===== src/rtl/layer_seq.sv =====
// layer_seq: frame-level scheduler for the MNIST inference pipeline.
// Launches loader, conv1, pool1 and fc in order, tracks each stage's busy
// level for start/finish, runs a per-stage watchdog, flips the ping-pong
// feature-map bank once per frame and queues one pending frame request.
//
// Stage handshake (go/busy):
//   stage_go[i] is a level request. It is raised for the selected stage only
//   and held until that stage answers by raising stage_busy[i] (the ack).
//   go then drops on the first WAIT_DONE cycle. The stage is finished when it
//   lowers stage_busy[i]. busy of any non-selected stage is ignored, and a
//   busy that is already high when go is raised counts as the ack.
//
// state_dbg encoding: 0 IDLE, 1 LAUNCH, 2 WAIT_ACK, 3 WAIT_DONE, 4 NEXT,
// 5 DONE, 6 ERR.
module layer_seq #(
  parameter int NUM_STAGES  = 4,    // stage index is 2 bits, so at most 4
  parameter int ACK_TIMEOUT = 16,   // cycles allowed from go to busy
  parameter int RUN_TIMEOUT = 4096, // cycles a stage may hold busy
  parameter int CNT_W       = 13    // watchdog width, must hold RUN_TIMEOUT
) (
  input  logic                  clk,
  input  logic                  rst,
  input  logic                  frame_start,
  input  logic                  abort,
  input  logic [NUM_STAGES-1:0] stage_busy,
  output logic [NUM_STAGES-1:0] stage_go,
  output logic                  bank_sel,
  output logic                  seq_busy,
  output logic                  frame_done,
  output logic [7:0]            frame_cnt,
  output logic                  err,
  output logic [1:0]            err_stage,
  output logic [2:0]            state_dbg
);

  typedef enum logic [2:0] {
    S_IDLE      = 3'd0,
    S_LAUNCH    = 3'd1,
    S_WAIT_ACK  = 3'd2,
    S_WAIT_DONE = 3'd3,
    S_NEXT      = 3'd4,
    S_DONE      = 3'd5,
    S_ERR       = 3'd6
  } state_t;

  // Last watchdog values before a timeout fires, and the last stage index.
  localparam logic [CNT_W-1:0] ACK_LAST = CNT_W'(ACK_TIMEOUT - 1);
  localparam logic [CNT_W-1:0] RUN_LAST = CNT_W'(RUN_TIMEOUT - 1);
  localparam logic [1:0]       IDX_LAST = 2'(NUM_STAGES - 1);

  state_t                  state;
  logic                    pending;
  logic [1:0]              idx;
  logic [CNT_W-1:0]        wdog;
  logic                    sel_busy;
  logic [NUM_STAGES-1:0]   go_onehot;

  // Busy level of the currently selected stage and its one-hot go pattern.
  assign sel_busy  = stage_busy[idx];
  assign go_onehot = NUM_STAGES'(1) << idx;
  assign state_dbg = state;

  // Sequencer FSM: state, index, watchdog, pending flag and all outputs.
  always_ff @(posedge clk) begin
    if (rst) begin
      state      <= S_IDLE;
      stage_go   <= '0;
      bank_sel   <= 1'b0;
      seq_busy   <= 1'b0;
      frame_done <= 1'b0;
      frame_cnt  <= 8'd0;
      err        <= 1'b0;
      err_stage  <= 2'd0;
      pending    <= 1'b0;
      idx        <= 2'd0;
      wdog       <= '0;
    end else if (abort) begin
      // Abort drops the frame in flight and any queued request, but keeps
      // the frame count and bank so downstream buffers stay consistent.
      state      <= S_IDLE;
      stage_go   <= '0;
      seq_busy   <= 1'b0;
      frame_done <= 1'b0;
      err        <= 1'b0;
      err_stage  <= 2'd0;
      pending    <= 1'b0;
      idx        <= 2'd0;
      wdog       <= '0;
    end else begin
      frame_done <= 1'b0;

      // A request arriving mid-frame is queued; a second one is lost since
      // the flag is already set. DONE consumes requests directly instead.
      if (frame_start && seq_busy && (state != S_DONE)) begin
        pending <= 1'b1;
      end

      case (state)
        S_IDLE: begin
          if (frame_start) begin
            idx      <= 2'd0;
            seq_busy <= 1'b1;
            state    <= S_LAUNCH;
          end
        end

        S_LAUNCH: begin
          stage_go <= go_onehot;
          wdog     <= '0;
          state    <= S_WAIT_ACK;
        end

        S_WAIT_ACK: begin
          // The ack beats the timeout when both land on the same cycle.
          if (sel_busy) begin
            stage_go <= '0;
            wdog     <= '0;
            state    <= S_WAIT_DONE;
          end else if (wdog == ACK_LAST) begin
            stage_go  <= '0;
            err       <= 1'b1;
            err_stage <= idx;
            seq_busy  <= 1'b0;
            state     <= S_ERR;
          end else begin
            wdog <= wdog + CNT_W'(1);
          end
        end

        S_WAIT_DONE: begin
          stage_go <= '0;
          // Completion beats the timeout when both land on the same cycle.
          if (!sel_busy) begin
            state <= S_NEXT;
          end else if (wdog == RUN_LAST) begin
            err       <= 1'b1;
            err_stage <= idx;
            seq_busy  <= 1'b0;
            state     <= S_ERR;
          end else begin
            wdog <= wdog + CNT_W'(1);
          end
        end

        S_NEXT: begin
          if (idx == IDX_LAST) begin
            // Frame complete: pulse done, count it and swap buffer banks.
            frame_done <= 1'b1;
            frame_cnt  <= frame_cnt + 8'd1;
            bank_sel   <= ~bank_sel;
            state      <= S_DONE;
          end else begin
            idx   <= idx + 2'd1;
            state <= S_LAUNCH;
          end
        end

        S_DONE: begin
          // Chain straight into the next frame when one is waiting.
          if (pending || frame_start) begin
            pending <= 1'b0;
            idx     <= 2'd0;
            state   <= S_LAUNCH;
          end else begin
            seq_busy <= 1'b0;
            state    <= S_IDLE;
          end
        end

        S_ERR: begin
          // Sticky until abort or reset; new requests are ignored here.
          stage_go  <= '0;
          err       <= 1'b1;
          err_stage <= idx;
          seq_busy  <= 1'b0;
        end

        default: begin
          stage_go <= '0;
          seq_busy <= 1'b0;
          state    <= S_IDLE;
        end
      endcase
    end
  end

endmodule


===== config.mk =====
export PLATFORM = asap7
export DESIGN_NAME = layer_seq
export DESIGN_NICKNAME = d
export VERILOG_FILES = /design/src/rtl/layer_seq.sv
export SDC_FILE = /design/constraint.sdc
export NUM_CORES = 1
export LEC_CHECK = 0
export ABC_CLOCK_PERIOD_IN_PS = 359
export BUFFER_PORTS_ARGS = -buffer_cell BUFx4_ASAP7_75t_R
export CORE_MARGIN = 0.5
export CORE_UTILIZATION = 35
export CORNER = BC
export DETAILED_ROUTE_END_ITERATION = 8
export PLACE_DENSITY = 0.56
export RECOVER_POWER = 50
export SETUP_SLACK_MARGIN = 2.0
export SYNTH_ARGS = -nofsm -noshare
export SYNTH_HDL_FRONTEND = slang
export SYNTH_SLANG_ARGS = --single-unit

===== constraint.sdc =====
# times in ps, capacitances in fF
create_clock -name clk -period 359 [get_ports clk]
set_input_delay 35.9 -clock clk [delete_from_list [all_inputs] [get_ports clk]]
set_output_delay 35.9 -clock clk [all_outputs]
set_load 5 [all_outputs]

## After elaboration in Yosys (flattened, before gate mapping)

Cells that the tools add are included.

- Add/subtract/negate cells: 3
- Magnitude comparators: 1
- Eq/ne operators: 22
- Shift-type cells: 1
- Mux-type cells: 43
- Bitwise gates (word level): 6
- Reduce and logical (&&, ||, !) cells: 18

Operator list:

| kind | number |
|---|---|
| $mux 13 | 4 |
| $pmux 13 s3 | 1 |
| $pmux 3 s7 | 1 |
| $mux 3 | 6 |
| $ne 2x2->1 const B | 9 |
| $mux 1 | 16 |
| $mux 2 | 7 |
| $add 13x1->13 const B | 1 |
| $eq 13x12->1 const B | 1 |
| $eq 13x4->1 const B | 1 |
| $ne 3x3->1 const B | 4 |
| $pmux 2 s3 | 2 |
| $pmux 4 s3 | 1 |
| $reduce_and 4->1 | 3 |
| $eq 3x3->1 const B | 3 |
| $reduce_bool 3->1 | 3 |
| $add 8x1->8 const B | 1 |
| $mux 4 | 2 |
| $reduce_and 7->1 | 1 |
| $eq 3x2->1 const B | 2 |
| $not 1->1 | 6 |
| $reduce_or 3->1 | 2 |
| $pmux 1 s5 | 1 |
| $reduce_and 5->1 | 1 |
| 13 further kinds | 15 |

- Register bits: 37
- Output and inout bits: 21
- Word-level logic and storage cells: 105

## Depth between registers and ports, before layout

- Depth in word-level cells: 5
- Gate-level depth with buffers: 8
- Depth with buffers taken out: 6

## Least setup slack after synthesis

Ideal clock, no wire load.

- Path type: flip-flop to flip-flop
- From: reg wdog[4]
- To: reg wdog[0]
- Library setup time: 10.1 ps
- Arrival: 219.0 ps
- Slack: 129.9 ps
- Cell stages (with the launch flop): 7
- Buffers on the path: 0
- Cell sequence: DFFHQNx1 -> OR5x1 -> OR5x1 -> INVx2 -> AOI221x1 -> AND2x4 -> OA211x2

- Word-level cells in the longest chain between the ends: 3
- Elaborated cells between the ends (all ways): 5

RTL lines:

| element | RTL line | source |
|---|---|---|
| start, declared | 54 | `logic [CNT_W-1:0] wdog;` |
| start signal, assigned | 126 | `wdog <= wdog + CNT_W'(1);` |
| start signal, assigned | 141 | `wdog <= wdog + CNT_W'(1);` |
| $eq 13x4->1 or $eq 13x12->1 (tied branches) | 119, 135 |  |
| $ne 3x3->1 (no source line) or $ne 2x2->1 (tied branches) | n/a |  |
| $reduce_and 4->1 (no source line) * | n/a |  |

Every way passes the cells marked *; elsewhere a longest branch is shown, timed or not.
A chain may end at the register's enable or synchronous reset.

## Final worst setup path

- From: reg state[1] (netlist: state_dbg[1])
- To: reg frame_cnt[7]

- Word-level cells in the longest chain between the ends: 2

RTL lines:

| element | RTL line | source |
|---|---|---|
| start, declared | 51 | `state_t state;` |
| start signal, assigned | 66 | `state <= S_IDLE;` |
| start signal, assigned | 80 | `state <= S_IDLE;` |
| start signal, assigned | 103 | `state <= S_LAUNCH;` |
| $eq 3x3->1 | 98 | `case (state)` |
| $reduce_and 3->1 (no source line) | n/a |  |
| end signal, assigned | 149 | `frame_cnt <= frame_cnt + 8'd1;` |
| end, declared | 30 | `output logic [7:0] frame_cnt,` |

No other way between the ends.

==> metrics.cfg <==
[run_status]
status=complete, no violations

[routing]
finalWirelength_um=607
drc=0
drtPass1Iterations=2
dr_total_vias=2446
routed-wl-m4_um=45
ant_nets=0
via_per_inst=6.95
route.m3.wl_um=275
drt-m2-wl_um=271
drt-wirelength-per-cell_um=1.72
drt_iter0_drc=51

[clock_network]
cts_tree=done
clk_latency_ps=40
ctsRootBufferMaster=BUFx2
cts-buffers-inserted=5
cts_resized=0
clockBufferDepth=2
ctsHoldBuffers=0
cts_sinks=37
postCtsSetupRepairBufs=0
cts-htree-levels=2
clk_pin_slew_ps=30

[sta]
fin_skew_ps=3.26
hold_viol=0
slew_violations=0
timing.fmax_ghz=3.65
tightest_slew_ps=134
relSlewSlack_pct=58.3
fin_crit_ps=274
rsz0062_at_grt=no
post-route-period-util_pct=76.4
finalSetupTns_ps=0
finalSetupViolCount=0

[synth]
synth_nets=270
ys_types=28
yosys_register_bits=37
synth_ff_type=DFFHQNx1
synth.top_cell.area_share_pct=34.5
yosysMostFrequentCell=INVx1
synth_top_area_cell=DFFHQNx1
synth_area_leaders=DFFHQNx1 (34%), AND3x1 (5.9%), INVx1 (5.7%)
ys_warn_count=1
syn_area_um2=31.3
synthArstFlopShare_pct=0
synth-seq-area-share_pct=34.5
avgSynthCellArea_um2=0.119
synth_commonest_cells=INVx1 (41), DFFHQNx1 (37), AND3x1 (21)
synthCells=262

[min_path]
whs_path_depth=2
hold_path_class=primary input to flip-flop

[final_layout]
layout.nets=291
syn_to_final_growth_pct=15.1
drive_above_1_share_pct=28.2
final_core_util_pct=41.8
finalInstanceArea_um2=36.0
n_antenna_cell=0

[setup_path]
path_max_fanout=16
cp-start-kind=flip-flop
r2r_start=state_dbg[1]
timing.rr.end=frame_cnt[7]
endpoint=frame_cnt[7]
crit_arrival_ps=308
crit_type=flip-flop to flip-flop
end_kind=flip-flop
crit_required_ps=392
crit_start=state_dbg[1]
rr_worst_depth=6
ff2ff_setup_slack_ps=85

[global_routing]
grt_util_all_layers_pct=6.97
overflow=0
grt_pass1_wl_um=1010
grt_pass1_vias=2264
grt_max_degree=30

[floorplan]
core-area_um2=86.3
start_util_pct=36.3
num_rows=34
die_y_um=10.5
io_pins=29
dieArea_um2=109
dieWidth_um=10.5

[place]
portBuffers=28
postPlaceCellArea_um2=35.1
place_hpwl_um=430
place_congestion=0.525

[flow_run]
cap_viol_max_count=0

[power]
p_per_area_nw_per_um2=9080
max-vdd-ir-drop_v=0.00309
power.leakage_uw=0.0224

==> critical path: stages (launching register included) <==
cell and delay, ps:
DFFHQNx1 65, INVx1 47, OR5x1 51, OR2x2 27
OR5x1 37, XNOR2x2 22, AND2x2 14
==> cells in the final DEF, fill, tap and decap left out, types with 4 or more instances in the layout <==
cell type / instances
INVx1: 42
DFFHQNx1: 37
BUFx4: 28
AND3x1: 21
AO21x1: 20
AO32x1: 13
NOR2x1: 12
OR3x1: 11
NAND2x1: 10
OA211x2: 10
OA21x2: 10
AND4x1: 8
AND2x2: 8
OR2x2: 8
OR5x1: 6
OAI21x1: 5
BUFx2: 5
AOI221x1: 4
AOI21x1: 4
AO221x1: 4
XNOR2x2: 4
==> how the worst min path moves through the flow <==
stage,slack [ps],to,start
2_1_floorplan,32,frame_cnt[3],rst
3_3_place_gp,36,err,err
3_5_place_dp,37,err,err
4_1_cts,6,frame_cnt[3],rst
5_1_grt,4,frame_done,rst
6_report,8,frame_cnt[3],rst
==> cell families (layout without fill, tap and decap cells) <==
logic type | Yosys count | after routing | share of synthesized area (%)
xor+xnor | 5 | 5 | 2.56
simple gates | 92 | 92 | 27.5
buf+inv | 57 | 79 | 9.51
compound gates | 71 | 71 | 26.0
flops | 37 | 37 | 34.5
==> area by class of cell <==
class                           count  area (um2)
Sequential cell                    37        10.8
Inverter                           43        1.90
Fill cell                         445        50.2
Multi-Input combinational cell    168        17.5
Timing Repair Buffer               28        2.86
Tap cell                           68        1.98
Clock inverter                      2       0.175
Clock buffer                        6       0.802
==> flip-flops by register name, indices dropped and copies added, names as in the netlist, 2 cells and up <==
signal and count:
err_stage 2, wdog 13, stage_go 4, frame_cnt 8
idx 2, state_dbg 3
==> metal layers <==
metal  vias to the layer above  share of wire [%]  track usage, %
M7                           -                  0               0
M2                        1323                 45            17.2
M5                           2                2.3            1.87
M1                         976                  -               -
M4                          27                7.4            2.25
M3                         118                 45            12.9
M6                           0                  0               0
==> through the flow <==
stage          power (uW)  setup slack, ps  hold slack, ps  std cells
6_report              327             84.7            7.51        352
5_1_grt               337             78.9            4.49        352
2_1_floorplan         206              130            32.2        262
3_3_place_gp          213             90.6            36.5        344
3_5_place_dp          213             86.8            36.9        344
4_1_cts               330             88.7            6.15        352
==> power breakdown <==
part | switching (uW) | internal [uW]
clock | 60.7 | 60.1
sequential | 3.42 | 157
combinational | 25.7 | 20.6
total | 89.9 | 237
(Power assumes the default switching activity.)
